==> config.mk <==
export PLATFORM = ihp-sg13g2
export DESIGN_NAME = fetch_unit
export DESIGN_NICKNAME = d
export VERILOG_FILES = /design/src/rtl/fetch_unit.sv
export SDC_FILE = /design/constraint.sdc
export NUM_CORES = 1
export LEC_CHECK = 0
export BUFFER_PORTS_ARGS = -buffer_cell sg13g2_buf_2
export CAP_MARGIN = 20
export CELL_PAD_IN_SITES_DETAIL_PLACEMENT = 0
export CELL_PAD_IN_SITES_GLOBAL_PLACEMENT = 1
export CORE_MARGIN = 20
export CORE_UTILIZATION = 40
export DETAILED_ROUTE_END_ITERATION = 6
export GPL_ROUTABILITY_DRIVEN = 0
export GPL_TIMING_DRIVEN = 0
export HOLD_SLACK_MARGIN = 0.08
export PLACE_DENSITY_LB_ADDON = 0.1
export SYNTH_ARGS = -nofsm -noshare
export SYNTH_HDL_FRONTEND = slang
export SYNTH_SLANG_ARGS = --single-unit
==> constraint.sdc <==
create_clock -name clk -period 1.2 [get_ports clk]
set_clock_uncertainty 0.1 [all_clocks]
set_input_delay 0.18 -clock clk [delete_from_list [all_inputs] [get_ports clk]]
set_output_delay 0.18 -clock clk [all_outputs]
set_load 0.05 [all_outputs]
==> src/rtl/fetch_unit.sv <==
// fetch_unit: instruction fetch stage with PC, one-entry instruction register and valid/ready handoff
// Ports:
//   clk, rst                      clock and synchronous active-high reset
//   rom_addr / rom_data           ROM address (equals pc) and combinational ROM word
//   redirect_valid/redirect_addr  one-cycle jump request from execute
//   ir_valid/ir_ready             handshake to decode
//   ir_data/ir_pc                 held instruction and the address it came from
//   pc                            next address to fetch
//   done                          last word accepted and fetch has stopped
// Optional feature: define FETCH_WRAP_EN to wrap pc to 0 after the last word instead of stopping.
module fetch_unit #(
    parameter int AW = 3,
    parameter int DW = 16
) (
    input  logic          clk,
    input  logic          rst,
    output logic [AW-1:0] rom_addr,
    input  logic [DW-1:0] rom_data,
    input  logic          redirect_valid,
    input  logic [AW-1:0] redirect_addr,
    output logic          ir_valid,
    input  logic          ir_ready,
    output logic [DW-1:0] ir_data,
    output logic [AW-1:0] ir_pc,
    output logic [AW-1:0] pc,
    output logic          done
);
    typedef enum logic {S_FETCH, S_END} state_t;
    state_t state;
    logic   load;
    localparam logic [AW-1:0] LAST = '1;
    assign load     = (state == S_FETCH) && (!ir_valid || ir_ready);
    assign rom_addr = pc;
`ifdef FETCH_WRAP_EN
    assign done = 1'b0;
`else
    assign done = (state == S_END) && !ir_valid;
`endif
    always_ff @(posedge clk) begin
        if (rst) begin
            state    <= S_FETCH;
            pc       <= '0;
            ir_valid <= 1'b0;
            ir_data  <= '0;
            ir_pc    <= '0;
        end else if (redirect_valid) begin
            // redirect wins over load; any same-cycle handshake is still consumed
            state    <= S_FETCH;
            pc       <= redirect_addr;
            ir_valid <= 1'b0;
        end else if (load) begin
            ir_data  <= rom_data;
            ir_pc    <= pc;
            ir_valid <= 1'b1;
`ifdef FETCH_WRAP_EN
            pc       <= pc + 1'b1;
`else
            if (pc == LAST) state <= S_END;
            else pc <= pc + 1'b1;
`endif
        end else if (ir_valid && ir_ready) begin
            ir_valid <= 1'b0;
        end
    end
endmodule

==> run summary, run 1 <==
Reg2Reg Launch Point = ir_valid$_SDFFE_PP0P_
Largest stage delay, worst path = 0.20 ns
Setup crit start kind = flop
cts bufs inserted = 5
Hold Path Class = primary input to flop
post-layout util = 0.571
CTS root buffer = buf_4
GRT overflow = 0
Avg Vias per Cell = 4.68
die height = 116 um
status = finished, final reports clean
antenna viol nets, final = 0
max-fanout violation count = 0
r2r worst-path depth = 7
Slowest-stage cell, CP = dfrbpq_2
CTS tree = built
R2R Setup Slk = 0.06 ns
clk buf depth = 2
Yosys Warn Count = 1
post-synthesis compound-gate area fraction = 0.0259
Most Crowded Layer GR = Metal2
power density over the cells = 582 nW/um^2
CTS clock-pin slew for the worst setup and hold paths = 0.05 ns
Hold Crit Depth = 3
Post-route DRC = 0
Metal4 WL = 6 um
Final Max Tran Viols = 0
final hold violation count = 0
HPWL after DPL = 3610 um
Finished Cell Area = 3110 um^2
flops & latches, synth = 24
Avg Inst Size Synth = 19.1 um^2
Initial DRC Count = 43
Hold Startpoint = redirect_valid
fraction of layout cells with a size suffix above 1 = 0.338
Antenna Cells = 0
largest net degree at the start of global routing = 9
WP depth = 7
multiplexer share of the synthesized area = 0.156
critical-path maximum fanout = 8
unrepaired setup endpoints after global routing = no
initial antenna violation count = 0
grt Metal2 use = 0.121
Distinct cells, synth = 22
Worst Setup Path Type = flop to flop
Critical Path AT = 1.12 ns
PortBufs = 47
Tot Pwr = 1.81 mW
global-route wire length before repair = 6960 um
Leakage Power = 164 nW
Critical Path Most Common Cell = buf_8
GRT Metal4 Usage = 0
Tapcell Cnt = 0
vias in the first global route = 1074
Worst-Skew Late Latency = 0.19 ns
# setup viols final = 0
die width = 116 um
routed len/inst = 21.7 um
Row Count = 19
Metal2 WL = 2480 um
DP Worst Slack = -0.471 ns
largest family of logic cells by synthesized area = simple AND/OR/NAND/NOR gates
CP Buf/Inv Count = 4
DR pass1 iterations = 4
Worst setup EP type = flop
gr usage total = 0.0477
crit path cell chain = nor2b_2 -> nor3_2 -> buf_8 -> buf_8 -> buf_16 -> buf_8 -> mux2_1
Metal3 Wirelength = 2010 um
total die area = 13500 um^2
slew margin rel. = 0.928
Core Region = 5450 um^2
Top Family by Delay on Critical Path = buffers and inverters
Fmax achieved = 881 MHz
simple logic cell fraction of the synthesized area = 0.234
Req. time, crit path = 1.18 ns
# H-tree levels = 2
routed via count = 968
clk sink count = 24
NumNets Final = 232
netlist area before placement = 2310 um^2
placed cell area = 2960 um^2
Max Cap Violations = 0
Reg-to-Reg End = ir_data[4]$_SDFFE_PP0P_
actual slew at the worst max-slew pin = 0.179 ns
Final period util = 0.946
sequential-to-total area share from yosys stat = 0.509
Final WS setup = 0.0643 ns
Post-Synthesis Cells = 121
Min Clock Period, post-route = 1.14 ns
xor-xnor portion of the synthesized cell area = 0
hold slack final = 0.0946 ns
Peak VDD IR = 0.00481 V
WHS Endpoint = pc[0]$_SDFFE_PP0P_
area grow syn2layout = 34.5%
global routing usage on Metal3 = 0.0755
top-level I/O count = 50
Starting Density = 0.424
routed wire length = 4490 um
## power by group
group          internal [mW]  switching [mW]
clock network          0.154           0.167
logic                  0.158           0.173
registers               1.14          0.0205
## sequential cells by signal, summed over array words and instances, names as in the netlist
name / count
pc: 3
ir_pc: 3
ir_valid: 1
ir_data: 16
state: 1
## metrics by stage
stage	setup TNS [ns]	cells
6_report	0	207
5_1_grt	0	207
4_1_cts	0	205
3_5_place_dp	-5.07	198
3_3_place_gp	0	191
2_1_floorplan	0	144
## worst max path at each step
stage / startpoint / slack [ns] / to
floorplan: ir_valid$_SDFFE_PP0P_ / 0.12 / ir_data[1]$_SDFFE_PP0P_
global placement: ir_ready / 0.23 / ir_data[3]$_SDFFE_PP0P_
detailed placement: redirect_valid / -0.47 / ir_data[4]$_SDFFE_PP0P_
CTS: ir_valid$_SDFFE_PP0P_ / 0.01 / ir_data[4]$_SDFFE_PP0P_
global route: ir_valid$_SDFFE_PP0P_ / 0.01 / ir_data[4]$_SDFFE_PP0P_
finish: ir_valid$_SDFFE_PP0P_ / 0.06 / ir_data[4]$_SDFFE_PP0P_
## what timing repair did
| item | CTS | global route |
|---|---|---|
| hold buffers | 2 | 0 |
| setup endpoints to repair | 17 | 8 |
| pin swaps | 0 | 1 |
| hold endpoints to repair | 2 | 0 |
| setup buffers | 0 | 2 |
| resized for setup | 5 | 2 |
## final cells by class
| type | instances | area, um^2 |
|---|---|---|
| Timing Repair Buffer | 58 | 557 |
| Tie cell | 24 | 174 |
| Multi-Input combinational cell | 82 | 962 |
| Inverter | 3 | 16.3 |
| Buffer | 11 | 151 |
| Fill cell | 312 | 2340 |
| Sequential cell | 24 | 1180 |
| Clock buffer | 5 | 72.6 |
## layer usage
metal   up-vias  part of all wire
Metal3        2              0.45
Metal1      564                 -
Metal5        -                 0
Metal2      402              0.55
Metal4        0            0.0013
## cell families after synthesis
family	Yosys count
simple gates	57
flops	24
mux	19
buf+inv	14
compound gates	6
other cells	1
## synthesized netlist by cell type
cell type	count	area, um^2
buf_16	1	45.4
mux2_2	9	180
buf_1	8	58.1
nand2b_1	4	36.3
a221oi_1	1	14.5
dfrbpq_1	24	1180
a21oi_1	4	36.3
buf_8	2	47.2
inv_1	3	16.3
mux2_1	10	181
nor3_2	1	16.3
or4_2	1	16.3
and2_1	1	9.07
nor2b_1	39	354
nor4_1	2	21.8
nor2_1	3	21.8
o21ai_1	1	9.07
nor2b_2	1	12.7
tiehi	1	7.26
nand4_1	2	21.8
and3_1	1	12.7
or2_1	2	18.1
## tightest hold or removal path, stage by stage
cell	delay [ns]
buf_8	0.05
nor2b_1	0.09
nor4_1	0.04
## layout by cell type (no fill, tap or decap), types with 3 or more instances in the layout
master / n
buf_2: 47
nor2b_1: 39
tiehi: 24
dfrbpq_1: 23
buf_1: 15
mux2_1: 10
mux2_2: 9
buf_4: 5
buf_8: 4
nand2b_1: 4
a21oi_1: 4
inv_1: 3
nor2_1: 3
Power figures use the tool's default switching activity.
==> inputs of run 2 (changes only) <==
Settings changed: PLACE_DENSITY from default to 0.84, PLACE_DENSITY_LB_ADDON 0.1 to default.
==> run 2 against run 1 <==
  * Global-route usage is 0.21 points higher
  * Register-to-register slack barely moved
  * Utilization fell by 0.27 points
  * Clock-buffer cell count did not move
  * First-iteration DRC count decreased by 26%
  * Critical path depth is the same
  * Clock power is essentially flat
  * Worst hold slack gained 0.0067 ns
  * Critical endpoint is now ir_data[7]$_SDFFE_PP0P_
==> run summary, run 2 (synthesis results as in run 1) <==
Antenna Cells = 0 (unchanged)
Starting Density = 0.424 (unchanged)
Row Count = 19 (unchanged)
Cell Int Power = 1.45 mW (about the same)
largest registers = ir_data x16, ir_pc x3, pc x3 (unchanged)
power share of the combinational group = 0.183 (about the same)
initial antenna violation count = 0 (unchanged)
die height = 116 um (unchanged)
power density over the cells = 585 nW/um^2 (was 582 nW/um^2)
hold slack final = 0.101 ns (was 0.0946 ns)
Max Cap Violations = 0 (unchanged)
# setup viols final = 0 (unchanged)
area grow syn2layout = 33.9% (was 34.5%)
max reg flops = 16 (unchanged)
GRT overflow = 0 (unchanged)
total die area = 13500 um^2 (unchanged)
Clock Power Share = 0.177 (about the same)
routed wire length = 4680 um (was 4490 um)
Final Max Tran Viols = 0 (unchanged)
routed len/inst = 22.8 um (was 21.7 um)
gr usage total = 0.0498 (was 0.0477)
Req. time, crit path = 1.17 ns (was 1.18 ns)
Tapcell Cnt = 0 (unchanged)
vias in the first global route = 1105 (was 1074)
# H-tree levels = 2 (unchanged)
Fmax achieved = 884 MHz (was 881 MHz)
HPWL after DPL = 3890 um (was 3610 um)
NumNets Final = 230 (was 232)
actual slew at the worst max-slew pin = 0.178 ns (was 0.179 ns)
Setup crit start kind = flop (unchanged)
clk sink count = 24 (unchanged)
Core Region = 5450 um^2 (unchanged)
P_sw = 0.364 mW (was 0.361 mW)
global-route wire length before repair = 7310 um (was 6960 um)
register with the most flip-flops = ir_data (unchanged)
Hold Path Class = primary input to flop (unchanged)
Seq pwr share = 0.639 (was 0.640)
CTS tree = built (unchanged)
clk buf depth = 2 (unchanged)
postcts setup bufs = 0 (unchanged)
DR pass1 iterations = 4 (unchanged)
CTS root buffer = buf_4 (unchanged)
Peak VDD IR = 0.00722 V (was 0.00481 V)
PortBufs = 47 (unchanged)
Worst setup EP type = flop (unchanged)
critical-path maximum fanout = 8 (unchanged)
unrepaired setup endpoints after global routing = no (unchanged)
commonest non-fill, non-tap cells in the layout = buf_2 (47), nor2b_1 (39), tiehi (24) (unchanged)
Worst Setup Path Type = flop to flop (unchanged)
Hold Crit Depth = 3 (unchanged)
Initial DRC Count = 32 (was 43)
status = finished, final reports clean (unchanged)
antenna viol nets, final = 0 (unchanged)
r2r worst-path depth = 7 (unchanged)
placed cells = 198 (unchanged)
Min Clock Period, post-route = 1.13 ns (was 1.14 ns)
max-fanout violation count = 0 (unchanged)
Critical Path AT = 1.11 ns (was 1.12 ns)
Final period util = 0.943 (was 0.946)
final hold violation count = 0 (unchanged)
routed via count = 999 (was 968)
CTS clock-pin slew for the worst setup and hold paths = 0.05 ns (about the same)
largest net degree at the start of global routing = 9 (unchanged)
Post-route DRC = 0 (unchanged)
top-level I/O count = 50 (unchanged)
die width = 116 um (unchanged)
slew margin rel. = 0.929 (was 0.928)
fraction of layout cells with a size suffix above 1 = 0.341 (was 0.338)
Avg Vias per Cell = 4.87 (was 4.68)
sw frac = 0.201 (was 0.199)
Worst-Skew Late Latency = 0.19 ns (about the same)
Finished Layout Cells = 205 (was 207)
most common cell after layout, fill and taps aside = buf_2 (unchanged)
Leakage Power = 168 nW (was 164 nW)
cts bufs inserted = 5 (unchanged)
## run 2: power groups by stage
stage / combinational (mW) / clock [mW] / sequential, mW
2_1_floorplan: 0.152 / 0 / 1.25
3_3_place_gp: 0.312 / 0 / 1.17
3_5_place_dp: 0.323 / 0 / 1.17
4_1_cts: 0.333 / 0.335 / 1.16
5_1_grt: 0.353 / 0.362 / 1.16
6_report: 0.332 / 0.321 / 1.16
## run 2: path summary, 6_finish.rpt
kind | startpoint | endpoint | slack, ns
setup / recovery | ir_valid$_SDFFE_PP0P_ | ir_data[7]$_SDFFE_PP0P_ | 0.07
hold / removal | redirect_valid | pc[1]$_SDFFE_PP0P_ | 0.10
setup reg to reg | ir_valid$_SDFFE_PP0P_ | ir_data[7]$_SDFFE_PP0P_ | 0.07
hold reg to reg | state$_SDFFE_PP0P_ | ir_valid$_SDFFE_PP0P_ | 0.24
## run 2: layer usage
layer | routed length [um] | track usage | up-vias
Metal1 | - | - | 563
Metal2 | 2720 | 0.133 | 423
Metal3 | 1920 | 0.0740 | 11
Metal4 | 41 | 0 | 2
Metal5 | 6 | 0 | -
## run 2: stage by stage
step | total power, mW | TNS (ns) | utilization | setup WS [ns] | instance area [um^2]
final | 1.81 | 0 | 0.568 | 0.0684 | 3100
after global routing | 1.88 | 0 | 0.568 | 0.0175 | 3100
after CTS | 1.83 | 0 | 0.566 | 0.0264 | 3080
after detailed placement | 1.49 | -5.03 | 0.543 | -0.469 | 2960
after global placement | 1.48 | 0 | 0.533 | 0.235 | 2900
after floorplan | 1.40 | 0 | - | 0.120 | 2480
## run 2: area by class of cell
type,count,area [um^2]
Fill cell,302,2350
Clock buffer,5,72.6
Timing Repair Buffer,56,543
Inverter,3,16.3
Buffer,11,151
Tie cell,24,174
Sequential cell,24,1180
Multi-Input combinational cell,82,962
## run 2: critical path: stages, from the launching register on
cell and delay, ns:
dfrbpq_2 0.20, nor2b_2 0.10, nor3_2 0.12, buf_8 0.10
buf_8 0.09, buf_16 0.07, buf_8 0.08, mux2_1 0.16
## run 2: timing repair
item	4_1_cts	5_1_grt
hold endpoints to repair	2	0
pin swaps	0	1
hold buffers	2	0
gates resized for setup	5	2
setup endpoints to repair	17	8
==> inputs of run 3 (changes only) <==
Settings changed: BUFFER_PORTS_ARGS -buffer_cell sg13g2_buf_2 to -buffer_cell sg13g2_buf_4.
==> run 3 against run 2 <==
  * Design area increased by 8.5%
  * Clock power grew 2%
  * Sequential cell count is the same
  * First-iteration DRC count decreased by 6.3%
  * Clock-buffer cell count is the same
  * Critical endpoint unchanged
  * Largest cell class unchanged
==> run summary, run 3 (synthesis results as in run 1) <==
DR pass1 iterations = 4 (unchanged)
gr usage total = 0.0511 (was 0.0498)
Initial DRC Count = 30 (was 32)
routed wire length = 4790 um (was 4680 um)
area grow syn2layout = 45.3% (was 33.9%)
Seq pwr share = 0.625 (was 0.639)
fraction of layout cells with a size suffix above 1 = 0.340 (was 0.341)
Reg-to-Reg End = ir_data[7]$_SDFFE_PP0P_ (unchanged)
largest registers = ir_data x16, ir_pc x3, pc x3 (unchanged)
Worst Setup Path Type = flop to flop (unchanged)
HPWL after DPL = 3920 um (was 3890 um)
die width = 116 um (unchanged)
antenna viol nets, final = 0 (unchanged)
Worst setup EP type = flop (unchanged)
CTS tree = built (unchanged)
P_sw = 0.373 mW (was 0.364 mW)
global-route wire length before repair = 7550 um (was 7310 um)
Row Count = 19 (unchanged)
Setup crit start kind = flop (unchanged)
slew margin rel. = 0.932 (was 0.929)
Reg2Reg Launch Point = ir_valid$_SDFFE_PP0P_ (unchanged)
Tapcell Cnt = 0 (unchanged)
power density over the cells = 554 nW/um^2 (was 585 nW/um^2)
register with the most flip-flops = ir_data (unchanged)
actual slew at the worst max-slew pin = 0.171 ns (was 0.178 ns)
most common cell after layout, fill and taps aside = buf_4 (was buf_2)
Min Clock Period, post-route = 1.14 ns (was 1.13 ns)
Critical Path AT = 1.12 ns (was 1.11 ns)
hold slack final = 0.0983 ns (was 0.101 ns)
NumNets Final = 231 (was 230)
GRT overflow = 0 (unchanged)
# H-tree levels = 2 (unchanged)
Worst Setup EP = ir_data[7]$_SDFFE_PP0P_ (unchanged)
r2r worst-path depth = 7 (unchanged)
top-level I/O count = 50 (unchanged)
# setup viols final = 0 (unchanged)
Req. time, crit path = 1.18 ns (was 1.17 ns)
Starting Density = 0.424 (unchanged)
Clock Power Share = 0.176 (was 0.177)
Antenna Cells = 0 (unchanged)
initial antenna violation count = 0 (unchanged)
status = finished, final reports clean (unchanged)
final hold violation count = 0 (unchanged)
Peak VDD IR = 0.00279 V (was 0.00722 V)
Max Cap Violations = 0 (unchanged)
power share of the combinational group = 0.199 (was 0.183)
critical-path maximum fanout = 8 (unchanged)
vias in the first global route = 1128 (was 1105)
routed via count = 991 (was 999)
Worst-Skew Late Latency = 0.19 ns (about the same)
Post-route DRC = 0 (unchanged)
cts bufs inserted = 5 (unchanged)
max reg flops = 16 (unchanged)
Leakage Power = 158 nW (was 168 nW)
die height = 116 um (unchanged)
Fmax achieved = 876 MHz (was 884 MHz)
unrepaired setup endpoints after global routing = no (unchanged)
max-fanout violation count = 0 (unchanged)
CTS root buffer = buf_4 (unchanged)
CTS clock-pin slew for the worst setup and hold paths = 0.05 ns (about the same)
largest net degree at the start of global routing = 9 (unchanged)
total die area = 13500 um^2 (unchanged)
Avg Vias per Cell = 4.81 (was 4.87)
clk buf depth = 2 (unchanged)
commonest non-fill, non-tap cells in the layout = buf_4 (52), nor2b_1 (39), tiehi (24) (was buf_2 (47), nor2b_1 (39), tiehi (24))
sw frac = 0.201 (about the same)
Core Region = 5450 um^2 (unchanged)
Hold Path Class = primary input to flop (unchanged)
placed cells = 198 (unchanged)
PortBufs = 47 (unchanged)
clk sink count = 24 (unchanged)
R2R Setup Slk = 0.06 ns (was 0.07 ns)
Cell Int Power = 1.49 mW (was 1.45 mW)
Final period util = 0.952 (was 0.943)
routed len/inst = 23.3 um (was 22.8 um)
Critical Path Source = ir_valid$_SDFFE_PP0P_ (unchanged)
Finished Layout Cells = 206 (was 205)
Final Max Tran Viols = 0 (unchanged)
[run 3: cell types whose count changed in the layout (fill, tap and decap cells not counted), sizes merged]
cell  previous run  this run
buf             70        71
[run 3: power groups by stage]
stage | clock network [mW] | registers [mW] | logic [mW]
after CTS | 0.330 | 1.16 | 0.371
after detailed placement | 0 | 1.17 | 0.361
final | 0.327 | 1.16 | 0.370
after global placement | 0 | 1.17 | 0.351
after floorplan | 0 | 1.25 | 0.152
after global routing | 0.364 | 1.17 | 0.394
[run 3: worst min-delay path by stage]
| stage | startpoint | end | slack [ns] | depth (start not counted) |
|---|---|---|---|---|
| floorplan | redirect_addr[0] | pc[0]$_SDFFE_PP0P_ | 0.19 | 2 |
| global placement | state$_SDFFE_PP0P_ | ir_valid$_SDFFE_PP0P_ | 0.23 | 1 |
| finish | redirect_valid | pc[0]$_SDFFE_PP0P_ | 0.1 | 3 |
| global route | redirect_valid | pc[0]$_SDFFE_PP0P_ | 0.10 | 3 |
| CTS | redirect_valid | pc[0]$_SDFFE_PP0P_ | 0.1 | 3 |
| detailed placement | state$_SDFFE_PP0P_ | ir_valid$_SDFFE_PP0P_ | 0.24 | 1 |
[run 3: area by class of cell]
cell class | instances | area [um^2]
Buffer | 11 | 151
Clock buffer | 5 | 72.6
Fill cell | 285 | 2090
Inverter | 3 | 16.3
Multi-Input combinational cell | 82 | 962
Sequential cell | 24 | 1180
Tie cell | 24 | 174
Timing Repair Buffer | 57 | 806
[run 3: metrics by stage]
stage | instance area, um^2 | TNS [ns] | power [mW] | setup slack (ns) | utilization
floorplan | 2480 | 0 | 1.40 | 0.120 | -
global placement | 3160 | 0 | 1.52 | 0.226 | 0.580
detailed placement | 3210 | -5.00 | 1.54 | -0.472 | 0.590
CTS | 3340 | 0 | 1.86 | 0.00662 | 0.613
global route | 3360 | 0 | 1.92 | 0.000105 | 0.617
finish | 3360 | 0 | 1.86 | 0.0580 | 0.617
[run 3: timing repair]
item                                    CTS  global route
setup buffers                             0             1
endpoints found under the setup margin   17             8
hold buffers                              2             0
endpoints found under the hold margin     2             0
gates resized for setup                   5             2
cloned                                    0             0
pin swaps                                 0             1
[run 3: routing by layer]
layer | GRT usage | wire [um]
Metal2 | 0.139 | 2910
Metal3 | 0.0737 | 1870
Metal4 | 0 | 15
Metal5 | 0 | 0
[run 3: critical path, cell delays in order (launching register included)]
cell and delay (ns):
dfrbpq_2 0.20, nor2b_2 0.11, nor3_2 0.12, buf_8 0.10, buf_8 0.09, buf_16 0.07
buf_8 0.08, mux2_1 0.16
